**config.mk**
```make
export PLATFORM = asap7
export DESIGN_NAME = wb_arbiter_flat
export DESIGN_NICKNAME = d
export VERILOG_FILES = /design/src/rtl/wb_arbiter_if.sv /design/src/rtl/wb_arbiter.sv /design/src/flat_wrapper.sv
export SDC_FILE = /design/constraint.sdc
export NUM_CORES = 1
export LEC_CHECK = 0
export BUFFER_PORTS_ARGS = -buffer_cell BUFx2_ASAP7_75t_R
export CAP_MARGIN = 20
export CORE_ASPECT_RATIO = 1.5
export CORE_MARGIN = 1
export CORE_UTILIZATION = 45
export CORNER = BC
export DETAILED_ROUTE_END_ITERATION = 8
export PLACE_DENSITY = 0.72
export RECOVER_POWER = 100
export SLEW_MARGIN = 5
export SYNTH_ARGS = -nofsm -noshare
export SYNTH_HDL_FRONTEND = slang
export SYNTH_SLANG_ARGS = --single-unit
```
**constraint.sdc**
```tcl
# times in ps, capacitances in fF
create_clock -name clk -period 315 [get_ports clk]
set_input_delay 63 -clock clk [delete_from_list [all_inputs] [get_ports clk]]
set_output_delay 63 -clock clk [all_outputs]
set_load 1 [all_outputs]
```
**src/rtl/wb_arbiter_if.sv**
```systemverilog
// Bus bundle between the three result sources, decode and the write-back arbiter.
interface wb_arbiter_if #(
    parameter int XLEN   = 32,
    parameter int REG_AW = 5
);
    logic              alu_valid, mem_valid, mul_valid;
    logic [REG_AW-1:0] alu_rd, mem_rd, mul_rd;
    logic [XLEN-1:0]   alu_data, mem_data, mul_data;
    logic              alu_ready, mem_ready, mul_ready;
    logic              issue_valid;
    logic [REG_AW-1:0] issue_rd;
    logic [REG_AW-1:0] chk_rs1, chk_rs2, chk_rd;
    logic              stall;
    logic              reg_write;
    logic [REG_AW-1:0] write_reg;
    logic [XLEN-1:0]   write_data;

    modport master (
        output alu_valid, mem_valid, mul_valid, alu_rd, mem_rd, mul_rd,
               alu_data, mem_data, mul_data, issue_valid, issue_rd,
               chk_rs1, chk_rs2, chk_rd,
        input  alu_ready, mem_ready, mul_ready, stall, reg_write, write_reg, write_data
    );

    modport slave (
        input  alu_valid, mem_valid, mul_valid, alu_rd, mem_rd, mul_rd,
               alu_data, mem_data, mul_data, issue_valid, issue_rd,
               chk_rs1, chk_rs2, chk_rd,
        output alu_ready, mem_ready, mul_ready, stall, reg_write, write_reg, write_data
    );
endinterface

```
**src/rtl/wb_arbiter.sv**
```systemverilog
// Round-robin write-back arbiter for the register file write port, plus the
// pending-destination scoreboard that stalls decode on in-flight multi-cycle ops.
module wb_arbiter #(
    parameter int XLEN   = 32,
    parameter int REG_AW = 5
) (
    input  logic        clk,
    input  logic        rst,
    wb_arbiter_if.slave bus
);
    localparam int NREG = 1 << REG_AW;

    logic [1:0]        ptr;
    logic [2:0]        req, gnt;
    logic              xfer;
    logic [REG_AW-1:0] sel_rd;
    logic [XLEN-1:0]   sel_data;
    logic [1:0]        ptr_nxt;
    logic [NREG-1:0]   pending, pending_nxt;
    logic              reg_write_p1;
    logic [REG_AW-1:0] write_reg_p1;
    logic [XLEN-1:0]   write_data_p1;

    // Search order starts at p and wraps modulo 3; p == 3 never occurs.
    function automatic logic [2:0] rr_pick(input logic [2:0] v, input logic [1:0] p);
        logic [2:0] r;
        r = 3'b000;
        case (p)
            2'd1: begin
                if (v[1])      r = 3'b010;
                else if (v[2]) r = 3'b100;
                else if (v[0]) r = 3'b001;
            end
            2'd2: begin
                if (v[2])      r = 3'b100;
                else if (v[0]) r = 3'b001;
                else if (v[1]) r = 3'b010;
            end
            default: begin
                if (v[0])      r = 3'b001;
                else if (v[1]) r = 3'b010;
                else if (v[2]) r = 3'b100;
            end
        endcase
        return r;
    endfunction

    // Stage p0: combinational grant and winner select
    assign req  = {bus.mul_valid, bus.mem_valid, bus.alu_valid};
    assign gnt  = rr_pick(req, ptr);
    assign xfer = |gnt;

    assign bus.alu_ready = gnt[0];
    assign bus.mem_ready = gnt[1];
    assign bus.mul_ready = gnt[2];

    always_comb begin
        sel_rd   = '0;
        sel_data = '0;
        ptr_nxt  = ptr;
        if (gnt[0]) begin
            sel_rd = bus.alu_rd; sel_data = bus.alu_data; ptr_nxt = 2'd1;
        end else if (gnt[1]) begin
            sel_rd = bus.mem_rd; sel_data = bus.mem_data; ptr_nxt = 2'd2;
        end else if (gnt[2]) begin
            sel_rd = bus.mul_rd; sel_data = bus.mul_data; ptr_nxt = 2'd0;
        end
    end

    // Clear on commit first so a same-cycle issue to the same register wins.
    always_comb begin
        pending_nxt = pending;
        if (reg_write_p1)
            pending_nxt[write_reg_p1] = 1'b0;
        if (bus.issue_valid && (bus.issue_rd != '0))
            pending_nxt[bus.issue_rd] = 1'b1;
        pending_nxt[0] = 1'b0;
    end

    // Stage p1: registered register-file write and scoreboard state
    always_ff @(posedge clk or negedge rst) begin
        if (!rst) begin
            ptr           <= 2'd0;
            pending       <= '0;
            reg_write_p1  <= 1'b0;
            write_reg_p1  <= '0;
            write_data_p1 <= '0;
        end else begin
            ptr          <= ptr_nxt;
            pending      <= pending_nxt;
            reg_write_p1 <= xfer && (sel_rd != '0);
            if (xfer && (sel_rd != '0)) begin
                write_reg_p1  <= sel_rd;
                write_data_p1 <= sel_data;
            end
        end
    end

    assign bus.reg_write  = reg_write_p1;
    assign bus.write_reg  = write_reg_p1;
    assign bus.write_data = write_data_p1;

    assign bus.stall = pending[bus.chk_rs1] | pending[bus.chk_rs2] | pending[bus.chk_rd];
endmodule

```
**src/flat_wrapper.sv**
```systemverilog
// flat-port wrapper written by rule: the top's interface ports become plain ports
module wb_arbiter_flat 
#(
    parameter int XLEN   = 32,
    parameter int REG_AW = 5
)
  (clk, rst, bus_alu_valid, bus_mem_valid, bus_mul_valid, bus_alu_rd, bus_mem_rd, bus_mul_rd, bus_alu_data, bus_mem_data, bus_mul_data, bus_issue_valid, bus_issue_rd, bus_chk_rs1, bus_chk_rs2, bus_chk_rd, bus_alu_ready, bus_mem_ready, bus_mul_ready, bus_stall, bus_reg_write, bus_write_reg, bus_write_data);
  wb_arbiter_if #(.XLEN(XLEN), .REG_AW(REG_AW)) bus_i ();
  input  logic clk;
  input  logic rst;
  input wire logic [$bits(bus_i.alu_valid)-1:0] bus_alu_valid;
  input wire logic [$bits(bus_i.mem_valid)-1:0] bus_mem_valid;
  input wire logic [$bits(bus_i.mul_valid)-1:0] bus_mul_valid;
  input wire logic [$bits(bus_i.alu_rd)-1:0] bus_alu_rd;
  input wire logic [$bits(bus_i.mem_rd)-1:0] bus_mem_rd;
  input wire logic [$bits(bus_i.mul_rd)-1:0] bus_mul_rd;
  input wire logic [$bits(bus_i.alu_data)-1:0] bus_alu_data;
  input wire logic [$bits(bus_i.mem_data)-1:0] bus_mem_data;
  input wire logic [$bits(bus_i.mul_data)-1:0] bus_mul_data;
  input wire logic [$bits(bus_i.issue_valid)-1:0] bus_issue_valid;
  input wire logic [$bits(bus_i.issue_rd)-1:0] bus_issue_rd;
  input wire logic [$bits(bus_i.chk_rs1)-1:0] bus_chk_rs1;
  input wire logic [$bits(bus_i.chk_rs2)-1:0] bus_chk_rs2;
  input wire logic [$bits(bus_i.chk_rd)-1:0] bus_chk_rd;
  output wire logic [$bits(bus_i.alu_ready)-1:0] bus_alu_ready;
  output wire logic [$bits(bus_i.mem_ready)-1:0] bus_mem_ready;
  output wire logic [$bits(bus_i.mul_ready)-1:0] bus_mul_ready;
  output wire logic [$bits(bus_i.stall)-1:0] bus_stall;
  output wire logic [$bits(bus_i.reg_write)-1:0] bus_reg_write;
  output wire logic [$bits(bus_i.write_reg)-1:0] bus_write_reg;
  output wire logic [$bits(bus_i.write_data)-1:0] bus_write_data;
  assign bus_i.alu_valid = bus_alu_valid;
  assign bus_i.mem_valid = bus_mem_valid;
  assign bus_i.mul_valid = bus_mul_valid;
  assign bus_i.alu_rd = bus_alu_rd;
  assign bus_i.mem_rd = bus_mem_rd;
  assign bus_i.mul_rd = bus_mul_rd;
  assign bus_i.alu_data = bus_alu_data;
  assign bus_i.mem_data = bus_mem_data;
  assign bus_i.mul_data = bus_mul_data;
  assign bus_i.issue_valid = bus_issue_valid;
  assign bus_i.issue_rd = bus_issue_rd;
  assign bus_i.chk_rs1 = bus_chk_rs1;
  assign bus_i.chk_rs2 = bus_chk_rs2;
  assign bus_i.chk_rd = bus_chk_rd;
  assign bus_alu_ready = bus_i.alu_ready;
  assign bus_mem_ready = bus_i.mem_ready;
  assign bus_mul_ready = bus_i.mul_ready;
  assign bus_stall = bus_i.stall;
  assign bus_reg_write = bus_i.reg_write;
  assign bus_write_reg = bus_i.write_reg;
  assign bus_write_data = bus_i.write_data;
  wb_arbiter #(.XLEN(XLEN), .REG_AW(REG_AW)) u_core (.clk(clk), .rst(rst), .bus(bus_i));
endmodule
```
**asap7_excerpts/config.mk**
```make
# Some lines of asap7/config.mk
# A value set with ?= is a default, which the design's own settings replace.
export DONT_USE_CELLS          = *x1p*_ASAP7* *xp*_ASAP7*
export DONT_USE_CELLS          += SDF* ICG*
export IO_PLACER_H             ?= M4
export IO_PLACER_V             ?= M5
export MIN_ROUTING_LAYER       ?= M2
export MIN_CLK_ROUTING_LAYER   ?= M4
export MAX_ROUTING_LAYER       ?= M7
```
**asap7_excerpts/tech.lef**
```lef
# Some lines of asap7/lef/asap7_tech_1x_201209.lef
LAYER M1
  TYPE ROUTING ;
  DIRECTION VERTICAL ;
  PITCH 0.036 ;
  WIDTH 0.018 ;
END M1
LAYER M2
  TYPE ROUTING ;
  DIRECTION HORIZONTAL ;
  WIDTH 0.018 ;
  PITCH 0.045 0.036 ;
END M2
LAYER M3
  TYPE ROUTING ;
  DIRECTION VERTICAL ;
  PITCH 0.036 ;
  WIDTH 0.018 ;
END M3
LAYER M4
  TYPE ROUTING ;
  DIRECTION HORIZONTAL ;
  PITCH 0.048 ;
  WIDTH 0.024 ;
END M4
LAYER M5
  TYPE ROUTING ;
  DIRECTION VERTICAL ;
  PITCH 0.048 ;
  WIDTH 0.024 ;
END M5
LAYER M6
  TYPE ROUTING ;
  DIRECTION HORIZONTAL ;
  PITCH 0.064 ;
  WIDTH 0.032 ;
END M6
LAYER M7
  TYPE ROUTING ;
  DIRECTION VERTICAL ;
  PITCH 0.064 ;
  WIDTH 0.032 ;
  TYPE ROUTING ;
  DIRECTION VERTICAL ;
END M7
# Some lines of asap7/lef/asap7sc7p5t_28_R_1x_220121a.lef
SITE asap7sc7p5t
  CLASS CORE ;
  SIZE 0.054 BY 0.270 ;
END asap7sc7p5t
```
**asap7_excerpts/setRC.tcl**
```tcl
# Some lines of asap7/setRC.tcl
# Resistance in kohm and capacitance in fF, per um of wire. Final timing uses extracted values instead.
set_layer_rc -layer M2 -resistance 4.62311E-02 -capacitance 1.84542E-01
set_layer_rc -layer M3 -resistance 3.63251E-02 -capacitance 1.53955E-01
set_layer_rc -layer M4 -resistance 2.03083E-02 -capacitance 1.89434E-01
set_layer_rc -layer M5 -resistance 1.93005E-02 -capacitance 1.71593E-01
set_layer_rc -layer M6 -resistance 1.18619E-02 -capacitance 1.76146E-01
set_layer_rc -layer M7 -resistance 1.25311E-02 -capacitance 1.47030E-01
set_wire_rc -signal -resistance 3.23151E-02 -capacitance 1.73323E-01
set_wire_rc -clock -resistance 5.13971E-02 -capacitance 1.44549E-01
```
**asap7_excerpts/cells.lib**
```liberty
/* Excerpt of the cell library that the flow read, with its values unchanged. Cells: for some kinds
   of gate, the type with the most instances after synthesis of run 1. Some cells of the worst setup
   path after synthesis of run 1 are included. Some of that path's arcs have their delay table, in
   full. Of an arc's conditions, only those that set its delay on the path are kept. Further tables
   are examples, with their first few index points only. Units and nominal conditions, the same in
   each file, are given once. Everything else is left out. */
/* asap7/lib/NLDM/asap7sc7p5t_AO_RVT_FF_nldm_211120.lib.gz */
library (asap7sc7p5t_AO_RVT_FF_nldm_211120) {
  delay_model : table_lookup;
  capacitive_load_unit (1,ff);
  leakage_power_unit : "1pW";
  time_unit : "1ps";
  voltage_unit : "1V";
  nom_temperature : 0;
  nom_voltage : 0.77;
  operating_conditions (PVT_0P77V_0C) {
    process : 1;
    temperature : 0;
    voltage : 0.77;
  }
  cell (AO21x1_ASAP7_75t_R) {
    area : 0.08748;
    leakage_power () {
      value : 82.0151;
    }
    pin (Y) {
      direction : output;
      function : "(A1 * A2) + (B)";
      max_capacitance : 46.08;
    }
    pin (A1) {
      direction : input;
      capacitance : 0.620008;
    }
    pin (A2) {
      direction : input;
      capacitance : 0.634173;
    }
    pin (B) {
      direction : input;
      capacitance : 0.634463;
    }
  }
}
/* asap7/lib/NLDM/asap7sc7p5t_INVBUF_RVT_FF_nldm_220122.lib.gz */
library (asap7sc7p5t_INVBUF_RVT_FF_nldm_211120) {
  lu_table_template (delay_template_7x7_x1) {
    variable_1 : input_net_transition;
    variable_2 : total_output_net_capacitance;
  }
  cell (BUFx2_ASAP7_75t_R) {
    area : 0.0729;
    pin (Y) {
      direction : output;
      function : "A";
      max_capacitance : 92.16;
      timing () {
        related_pin : "A";
        timing_sense : positive_unate;
        timing_type : combinational;
        cell_rise (delay_template_7x7_x1) {
          index_1 ("5, 10, 20, 40, 80, 160, 320");
          index_2 ("1.44, 2.88, 5.76, 11.52, 23.04, 46.08, 92.16");
          values ( \
            "12.833, 15.1458, 19.2469, 27.0069, 42.2618, 72.6543, 133.354", \
            "14.375, 16.6819, 20.7855, 28.5441, 43.7948, 74.1835, 134.892", \
            "17.1077, 19.4002, 23.4934, 31.2509, 46.5124, 76.8973, 137.61", \
            "20.8177, 23.184, 27.2907, 35.1222, 50.3904, 80.7705, 141.482", \
            "25.6039, 28.1015, 32.3042, 40.0777, 55.4388, 85.8452, 146.558", \
            "31.6728, 34.398, 38.8072, 46.5747, 61.8341, 92.0182, 152.527", \
            "38.4882, 41.6179, 46.4592, 54.3858, 69.8277, 100.137, 160.306" \
          );
        }
      }
    }
    pin (A) {
      direction : input;
      capacitance : 0.577042;
    }
  }
  cell (INVx1_ASAP7_75t_R) {
    area : 0.04374;
    leakage_power () {
      value : 32.6162;
    }
    pin (Y) {
      direction : output;
      function : "!A";
      max_capacitance : 46.08;
    }
    pin (A) {
      direction : input;
      capacitance : 0.683716;
    }
  }
}
/* asap7/lib/NLDM/asap7sc7p5t_OA_RVT_FF_nldm_211120.lib.gz */
library (asap7sc7p5t_OA_RVT_FF_nldm_211120) {
  lu_table_template (delay_template_7x7_x1) {
    variable_1 : input_net_transition;
    variable_2 : total_output_net_capacitance;
  }
  cell (OA211x2_ASAP7_75t_R) {
    area : 0.11664;
    leakage_power () {
      value : 109.87;
    }
    pin (Y) {
      direction : output;
      function : "(A1 * B * C) + (A2 * B * C)";
      max_capacitance : 92.16;
      timing () {
        related_pin : "B";
        timing_sense : positive_unate;
        timing_type : combinational;
        when : "(A1 * A2 * C)";
        cell_fall (delay_template_7x7_x1) {
          index_1 ("5, 10, 20, 40, 80, 160, 320");
          index_2 ("1.44, 2.88, 5.76, 11.52, 23.04, 46.08, 92.16");
          values ( \
            "25.5709, 28.4498, 33.0229, 40.6906, 54.6497, 81.6411, 135.344", \
            "27.1545, 30.0301, 34.6137, 42.2793, 56.2518, 83.2508, 136.919", \
            "30.2822, 33.1619, 37.7473, 45.4664, 59.4371, 86.4662, 140.152", \
            "37.2423, 40.0897, 44.6696, 52.339, 66.1468, 93.1346, 146.809", \
            "48.6831, 51.7503, 56.5542, 64.3494, 78.3568, 105.297, 158.872", \
            "65.2794, 68.6959, 73.9071, 82.1731, 96.3258, 123.216, 176.919", \
            "90.0987, 93.9446, 99.7867, 108.586, 123.282, 150.49, 204.032" \
          );
        }
      }
    }
    pin (A1) {
      direction : input;
      capacitance : 0.541166;
    }
    pin (A2) {
      direction : input;
      capacitance : 0.570419;
    }
    pin (B) {
      direction : input;
      capacitance : 0.437017;
    }
    pin (C) {
      direction : input;
      capacitance : 0.447261;
    }
  }
}
/* asap7/lib/NLDM/asap7sc7p5t_SIMPLE_RVT_FF_nldm_211120.lib.gz */
library (asap7sc7p5t_SIMPLE_RVT_FF_nldm_250407) {
  lu_table_template (delay_template_7x7) {
    variable_1 : input_net_transition;
    variable_2 : total_output_net_capacitance;
  }
  cell (NAND2x1_ASAP7_75t_R) {
    area : 0.08748;
    cell_leakage_power : 73.0228;
    leakage_power () {
      value : 73.0228;
    }
    pin (Y) {
      direction : output;
      function : "(!A) + (!B)";
      max_capacitance : 46.08;
    }
    pin (A) {
      direction : input;
      capacitance : 1.07898;
    }
    pin (B) {
      direction : input;
      capacitance : 1.08055;
    }
  }
  cell (OR4x1_ASAP7_75t_R) {
    area : 0.10206;
    pin (Y) {
      direction : output;
      function : "(A) + (B) + (C) + (D)";
      max_capacitance : 46.08;
      timing () {
        related_pin : "C";
        timing_sense : positive_unate;
        timing_type : combinational;
        cell_fall (delay_template_7x7) {
          index_1 ("5, 10, 20, 40, 80, 160, 320");
          index_2 ("0.72, 1.44, 2.88, 5.76, 11.52, 23.04, 46.08");
          values ( \
            "25.011, 27.8934, 32.5978, 40.5182, 54.6336, 81.568, 134.871", \
            "25.9044, 28.7735, 33.4832, 41.4054, 55.5268, 82.4623, 135.765", \
            "27.6714, 30.5369, 35.2469, 43.1719, 57.2928, 84.2386, 137.544", \
            "30.6466, 33.6204, 38.3894, 46.3987, 60.5524, 87.5018, 140.802", \
            "35.292, 38.3431, 43.2666, 51.441, 65.8672, 92.9728, 146.29", \
            "43.4682, 46.7068, 51.8352, 60.2463, 74.8031, 102.075, 155.58", \
            "58.0273, 61.5575, 67.1063, 75.9418, 90.8791, 118.162, 171.656" \
          );
        }
      }
    }
    pin (A) {
      direction : input;
      capacitance : 0.65693;
    }
    pin (B) {
      direction : input;
      capacitance : 0.613645;
    }
    pin (C) {
      direction : input;
      capacitance : 0.612334;
    }
    pin (D) {
      direction : input;
      capacitance : 0.630443;
    }
  }
}
/* asap7/lib/NLDM/asap7sc7p5t_SEQ_RVT_FF_nldm_220123.lib */
library (asap7sc7p5t_SEQ_RVT_FF_nldm_220123) {
  power_lut_template (passive_power_template_7x1) {
    variable_1 : input_transition_time;
  }
  cell (DFFASRHQNx1_ASAP7_75t_R) {
    area : 0.37908;
    leakage_power () {
      value : 190.671;
    }
    pin (QN) {
      direction : output;
      function : "IQN";
      max_capacitance : 46.08;
    }
    pin (CLK) {
      direction : input;
      capacitance : 0.503152;
      internal_power () {
        when : "(!D * !RESETN * !SETN * !QN)";
        rise_power (passive_power_template_7x1) {
          index_1 ("5, 10");
          values ( \
            "0.3345, 0.32966" \
          );
        }
      }
    }
    pin (D) {
      direction : input;
      capacitance : 0.623429;
    }
    pin (RESETN) {
      direction : input;
      capacitance : 0.802909;
    }
    pin (SETN) {
      direction : input;
      capacitance : 1.16446;
    }
    ff (IQN,IQNN) {
      clear : "!SETN";
      clocked_on : "CLK";
      next_state : "!D";
      preset : "!RESETN";
    }
  }
}
```
# The excerpt's cells in the synthesized netlist of run 1
# synth_cell_usage
lib_cell	count	area_um2
INVx1	81	3.543
DFFASRHQNx1	71	26.915
NAND2x1	48	4.199
OA211x2	44	5.132
AO21x1	41	3.587
BUFx2	30	2.187
OR4x1	3	0.306
other types (25)	229	26.288
total	547	72.156

# Cell delays on the worst setup path before layout of run 1
# No wires, ideal clock.
# synth_path_start
kind	input to output
input_arrival_ps	63.0
# synth_arcs
lib_cell	pins	edges	input_slew_ps	fanout	output_load_fF	arc_delay_ps
BUFx2	A->Y	rise->rise	0.0	10	7.83	20.5
BUFx2	A->Y	rise->rise	26.0	10	9.16	29.2
NAND2x1	A->Y	rise->fall	30.2	1	0.43	7.4
OA211x2	B->Y	fall->fall	9.6	1	0.65	25.4
OR3x1	C->Y	fall->fall	9.3	1	1.08	21.8
NAND2x1	B->Y	fall->rise	10.4	1	0.98	8.7
AOI211x1	A2->Y	rise->fall	11.7	1	0.61	13.0
OR4x1	C->Y	fall->fall	16.1	1	1.00	28.1
# synth_path_end
arrival_ps	217.1
required_time_ps	252.0
setup_slack_ps	34.9

==> run_results.csv, run 1 <==
group,metric,value,unit
logic_synthesis,yosysTopAreaCell,"DFFASRHQNx1",
logic_synthesis,ys_ff_latch,71,
logic_synthesis,netlist_area,72.2,µm²
final_layout,final_net_count,923,
placement,io_buffers,178,
routing,drt_iter0_drc,160,
logic_synthesis,ys_warn_count,1,
logic_synthesis,yosysSeqAreaShare,37.3,%
worst_setup_path,path_max_fanout,4,
worst_setup_path,critPathRequiredTime,252,ps
timing,worst_pin_slew,133,ps
clocking,clock_latency,47,ps
clocking,clockRootBuffer,"BUFx4",
die,design.die.area,216,µm²
timing,max_slew_margin,58.6,%
routing,drtAntennaViolNets,0,
final_layout,n_antenna_cell,0,
clocking,ctsHtreeMaxLevel,3,
routing,wl_m3,963,µm
timing,fin_tns_setup,0,ps
grt,grt_usage,10.5,%
grt,gr-total-overflow,0,
timing,finalCritPeriodShare,98.1,%
logic_synthesis,synthCells,547,
final_layout,n_fill_cell,894,
timing,hold_viol,0,
routing,wl_m4,219,µm
final_layout,largest_reg_flops,32,
timing,holdWs,25.0,ps
logic_synthesis,yosysUniqueCellTypes,32,
grt,use_m3,23.1,%
timing,rsz0062_at_grt,"false",
worst_setup_path,critPathLaunch,"u_core.pending[13]",
timing,drv_slew,0,
clocking,cts_sinks,71,
hold_path,hold_class,"in -> async",
die,core_area,158,µm²
routing,drc,0,
worst_setup_path,ff2ff_setup_slack,16,ps
final_layout,multiInputGateArea,38.0,µm²
timing,min_period,309,ps
grt,grt_start_max_net_pins,42,
final_layout,final_common_cell,"BUFx2",
routing,detail_route.first_pass.iterations,4,
logic_synthesis,synth_top_area_share,37.3,%
die,die_h,17.5,µm
job,max_cap_viol_count,0,
grt,grt_pass1_wl,2910,µm
routing,viasPerCell,6.89,
worst_setup_path,r2r-start,"u_core.ptr[0]",
clocking,clockBufferDepth,2,
final_layout,syn2layout_area_growth,27.3,%
timing,skew,3.48,ps
pwr,ir_worst_vdd,0.00560,V
routing,vias,6234,
worst_setup_path,startpoint_type,"flop",
run_status,status,"finished, final reports clean",
timing,setup_viol,0,
worst_setup_path,cp-end-kind,"output pin",
pwr,leakagePower,0.0446,µW
die,row_count,57,
grt,grtUsagem2,18.7,%
grt,m4_usage,5.08,%
pwr,power.density,23100,nW/µm²
final_layout,area.sequential,26.9,µm²
logic_synthesis,synth.avg_cell_area,0.132,µm²
logic_synthesis,netlist_top_cells_area,"DFFASRHQNx1 37%, AO222x2 7.8%, OA211x2 7.1%",
grt,grt_pass1_vias,6156,
die,initial_core_util,45.7,%
die,die_width,12.3,µm
routing,wire_per_inst,2.06,µm
grt,grt.busiest_layer,"M3",
final_layout,mostFrequentLayoutCells,"182 x BUFx2, 82 x INVx1, 71 x DFFASRHQNx1, 71 x TIEHIx1, 48 x NAND2x1",
placement,hpwl,1570,µm
worst_setup_path,path_class,"reg -> out",
worst_setup_path,arrival,246,ps
clocking,path_clk_slew,19,ps
die,ios,179,
timing,fmax,3.24,GHz
routing,wl_m2,562,µm
clocking,cts_tree,"built",
placement,routabilityCongestion,0.586,
final_layout,drive_gt1_share,47.7,%
routing,drt-total-wl,1870,µm
clocking,cts_buffers,9,
-- through the flow --
stage	util, %	std cells	setup WS [ps]	instance area [µm²]	power (µW)
floorplan	-	617	34.9	75.2	1620
CTS	58.2	903	3.92	92.0	2120
finish	58.2	905	5.96	91.8	2120
global placement	56.9	885	7.73	89.8	1840
global route	58.2	905	0.172	91.8	2200
detailed placement	56.9	885	5.38	89.8	1860
-- cells in the mapped netlist --
| library cell | count |
|---|---|
| INVx1 | 81 |
| DFFASRHQNx1 | 71 |
| NAND2x1 | 48 |
| OA211x2 | 44 |
| OA21x2 | 42 |
| AO21x1 | 41 |
| OR2x2 | 34 |
| AO222x2 | 32 |
| BUFx2 | 30 |
| OR3x1 | 23 |
| OAI21x1 | 21 |
| AND3x1 | 19 |
| AOI21x1 | 8 |
| AND2x2 | 6 |
| AOI221x1 | 6 |
| AND4x1 | 5 |
| BUFx3 | 5 |
| AO221x1 | 4 |
| BUFx6f | 4 |
| NOR2x1 | 4 |
| OAI22x1 | 4 |
| OA33x2 | 3 |
| OR4x1 | 3 |
| AND2x4 | 1 |
| AND5x2 | 1 |
| AO32x1 | 1 |
| AOI211x1 | 1 |
| BUFx4f | 1 |
| INVx2 | 1 |
| INVx3 | 1 |
| OR5x1 | 1 |
| TIEHIx1 | 1 |
-- area by class of cell --
cell class | count | area share, %
Sequential cell | 71 | 29.3
Clock buffer | 13 | 1.84
Timing Repair Buffer | 198 | 16.2
Clock inverter | 3 | 0.286
Tie cell | 71 | 3.38
Tap cell | 114 | 3.62
Multi-Input combinational cell | 352 | 41.4
Inverter | 83 | 3.98
-- metal layers --
layer | vias up | part of all wire (%)
M1 | 2374 | -
M2 | 3304 | 30
M3 | 438 | 52
M4 | 118 | 12
M5 | 0 | 6.4
M6 | 0 | 0
M7 | - | 0
-- worst paths after layout --
check                                            endpoint  cells past startpoint
worst min-delay path             u_core.bus.write_data[1]                      1
worst min register to register          u_core.pending[1]                      1
max in group asynchronous              u_core.pending[17]                      2
worst max register to register  u_core.bus.write_data[26]                      7
min in group clk                  u_core.bus.write_reg[3]                      3
worst max-delay path                            bus_stall                      7
-- worst max-delay path: stages (launching register included) --
cell	delay [ps]
DFFASRHQNx1	57
INVx1	9
OA211x2	22
OA33x2	28
OA211x2	27
OA21x2	17
OR4x1	24
BUFx2	15
-- kinds of logic (layout without fill, tap and decap cells) --
kind of cell,count (synthesis),in the layout,synth area share (%)
DFF,71,71,37.3
buffers and inverters,123,297,9.70
AOI/OAI and AO/OA,207,207,34.8
other,1,71,0.0606
and+or+nand+nor,145,145,18.1
-- power breakdown --
group          switching [µW]  internal, µW
registers                 153           591
logic                     516           598
clock network             122           142
-- what timing repair did --
action / in CTS / in global routing
gates resized for setup: 0 / 1
setup endpoints to repair: 1 / 1
setup buffers: 2 / 2
hold buffers: 0 / 0
No activity file was read; power rests on OpenSTA's default activity.
==> inputs of run 2 (changes only) <==
--- a/config.mk
+++ b/config.mk
@@ -5,6 +5,7 @@
 export SDC_FILE = /design/constraint.sdc
 export NUM_CORES = 1
 export LEC_CHECK = 0
+export ABC_AREA = 1
 export BUFFER_PORTS_ARGS = -buffer_cell BUFx2_ASAP7_75t_R
 export CAP_MARGIN = 20
 export CORE_ASPECT_RATIO = 1.5
@@ -12,7 +13,8 @@
 export CORE_UTILIZATION = 45
 export CORNER = BC
 export DETAILED_ROUTE_END_ITERATION = 8
-export PLACE_DENSITY = 0.72
+export HOLD_SLACK_MARGIN = 3.0
+export PLACE_DENSITY = 0.71
 export RECOVER_POWER = 100
 export SLEW_MARGIN = 5
 export SYNTH_ARGS = -nofsm -noshare
==> run 2 against run 1 <==
  * Sequential share of layout area down 3.9 points
  * Routed wire length increased by 10%
  * Utilization down 1.9 points
  * Final area rose by 15%
  * Die area is 17% higher
  * Critical endpoint is now bus_mul_ready
  * Highest routed layer unchanged
==> run_results.csv, run 2 <==
group,metric,value,unit
logic_synthesis,synthAdderAreaFrac,0,%
final_layout,final_common_cell,"BUFx2",
timing,drv_slew,0,
grt,grt_usage,10.1,%
routing,wl_m4,197,µm
final_layout,largest_reg_flops,32,
routing,vias,6855,
clocking,path_clk_slew,18,ps
timing,skew,2.29,ps
worst_setup_path,cp-end-kind,"output pin",
clocking,clockBufferDepth,2,
clocking,ctsHoldBuffers,0,
worst_setup_path,critPathRequiredTime,252,ps
timing,holdWs,38.4,ps
routing,drtAntennaViolNets,0,
final_layout,final_net_count,1075,
logic_synthesis,ys_warn_count,1,
logic_synthesis,yosysTopAreaCell,"DFFASRHQNx1",
die,design.die.area,252,µm²
timing,setup_viol,0,
grt,grt_pass1_vias,6546,
logic_synthesis,synth.avg_cell_area,0.123,µm²
grt,gr-total-overflow,0,
logic_synthesis,synthSimpleGateAreaFrac,28.7,%
worst_setup_path,slowest_stage,"DFFASRHQNx1",
routing,drc,0,
job,max_cap_viol_count,0,
timing,fin_tns_setup,0,ps
logic_synthesis,yosysMostFrequentCell,"OAI21x1",
pwr,leakagePower,0.0516,µW
clocking,cts_resized,0,
worst_setup_path,arrival,242,ps
logic_synthesis,ys_ff_latch,71,
clocking,clockRootBuffer,"BUFx4",
logic_synthesis,synth_xor_area_share,0.203,%
logic_synthesis,yosysUniqueCellTypes,30,
die,die_width,13.3,µm
logic_synthesis,synthFlopType,"DFFASRHQNx1",
timing,worst_pin_slew,277,ps
timing,hold_viol,0,
hold_path,hold_class,"in -> reg",
grt,m4_usage,3.90,%
run_status,status,"finished, final reports clean",
timing,min_period,305,ps
logic_synthesis,netlist_top_cells_area,"DFFASRHQNx1 31%, OAI21x1 13%, AO21x1 8.1%",
die,core_area,188,µm²
logic_synthesis,synth-compound-area-share,30.8,%
die,initial_core_util,45.9,%
timing,rsz0062_at_grt,"false",
worst_setup_path,path_cells,"XNOR2x1, OAI21x1, AND2x4, BUFx3, BUFx2",
timing,finalCritPeriodShare,96.8,%
die,die_h,19.0,µm
routing,wire_per_inst,1.93,µm
grt,grt_start_max_net_pins,72,
die,row_count,62,
logic_synthesis,synth_comb_area_leader,"compound AO/OA/AOI/OAI gates",
final_layout,n_antenna_cell,0,
routing,drt-total-wl,2060,µm
pwr,ir_worst_vdd,0.00712,V
routing,viasPerCell,6.42,
worst_setup_path,path_max_fanout,17,
final_layout,syn2layout_area_growth,22.5,%
clocking,clock_latency,46,ps
grt,grtUsagem2,18.8,%
logic_synthesis,synthCells,704,
final_layout,drive_gt1_share,29.7,%
worst_setup_path,startpoint_type,"flop",
logic_synthesis,yosys-top-cells-count,"97 x OAI21x1, 96 x INVx1, 80 x AO21x1, 71 x DFFASRHQNx1, 67 x NAND2x1",
placement,io_buffers,178,
worst_setup_path,path_class,"reg -> out",
routing,wl_m3,1110,µm
routing,drt_iter0_drc,151,
clocking,cts_setup_buffers,0,
grt,grt.busiest_layer,"M3",
logic_synthesis,netlist_area,86.4,µm²
placement,routabilityCongestion,0.574,
logic_synthesis,synth_top_area_share,31.2,%
pwr,power.density,23400,nW/µm²
timing,max_slew_margin,13.3,%
die,ios,179,
routing,wl_m2,635,µm
worst_setup_path,critPathBufInv,2,
grt,grt_pass1_wl,3300,µm
placement,hpwl,1700,µm
final_layout,mostFrequentLayoutCells,"182 x BUFx2, 97 x OAI21x1, 97 x INVx1",
logic_synthesis,yosysSeqAreaShare,31.2,%
routing,detail_route.first_pass.iterations,4,
worst_setup_path,cpPeakStageDelay,58,ps
worst_setup_path,cp_top_family,"flip-flops",
grt,use_m3,22.4,%
clocking,cts_tree,"built",
logic_synthesis,async_flop_share,100,%
timing,fmax,3.28,GHz
clocking,cts_buffers,9,
clocking,ctsHtreeMaxLevel,3,
clocking,cts_sinks,71,
==> run 2: cell count changes after synthesis, sizes merged, moves of 28 or more <==
| cell | delta |
|---|---|
| AO21 | +39 |
| NOR2 | +28 |
| AO222 | -32 |
| OR2 | -33 |
| OA211 | -44 |
| AND2 | +30 |
| OAI21 | +76 |
| NAND3 | +38 |
==> run 2: routing by layer <==
layer  share of wire, %  vias up
M5                  5.4        0
M6                    0        0
M1                    -     2731
M4                  9.6       94
M3                   54      366
M7                    0        -
M2                   31     3664
==> run 2: logic make-up after synthesis <==
kind of cell              after synthesis
other                                   1
buffers and inverters                 141
xor gates and xnor gates                1
AOI/OAI and AO/OA                     248
and+or+nand+nor                       242
DFF                                    71
==> run 2: report_power, final <==
part | internal (µW) | switching, µW | total, µW
clock network | 126 | 120 | 246
logic | 594 | 899 | 1490
registers | 596 | 137 | 733
total | 1320 | 1160 | 2470
==> run 2: path summary, 6_finish.rpt <==
| kind | startpoint | to | slack [ps] | cells after the start |
|---|---|---|---|---|
| setup / recovery | u_core.ptr[0] | bus_mul_ready | 10 | 5 |
| hold / removal | bus_mul_data[22] | u_core.bus.write_data[22] | 38 | 4 |
| setup reg to reg | u_core.ptr[0] | u_core.bus.write_data[10] | 14 | 10 |
| hold reg to reg | u_core.bus.write_reg[0] | u_core.bus.write_reg[0] | 44 | 1 |
| max in group asynchronous | rst | u_core.pending[26] | 185 | 2 |
| min in group asynchronous | rst | u_core.bus.write_data[14] | 58 | 2 |
==> run 2: through the flow <==
| step | setup slack (ps) | area [µm²] | power [µW] | instances | util, % |
|---|---|---|---|---|---|
| 3_5_place_dp | 25.4 | 104 | 2260 | 1051 | 55.5 |
| 2_1_floorplan | 52.1 | 89.4 | 1970 | 774 | - |
| 3_3_place_gp | 26.0 | 104 | 2250 | 1051 | 55.5 |
| 5_1_grt | 0.722 | 106 | 2570 | 1067 | 56.3 |
| 4_1_cts | 9.71 | 106 | 2490 | 1067 | 56.4 |
| 6_report | 10.0 | 106 | 2470 | 1067 | 56.3 |
==> run 2: final cells by class <==
| class | count | area, µm² |
|---|---|---|
| Sequential cell | 71 | 26.9 |
| Multi-Input combinational cell | 491 | 51.5 |
| Tie cell | 71 | 3.11 |
| Inverter | 100 | 4.43 |
| Fill cell | 1091 | 82.3 |
| Timing Repair Buffer | 194 | 14.5 |
| Clock inverter | 2 | 0.146 |
| Tap cell | 124 | 3.62 |
| Clock buffer | 14 | 1.60 |
==> run 2: worst min-delay path: stages <==
cell and delay, ps:
BUFx2 10, AO21x1 15, OAI21x1 5, NAND2x1 5
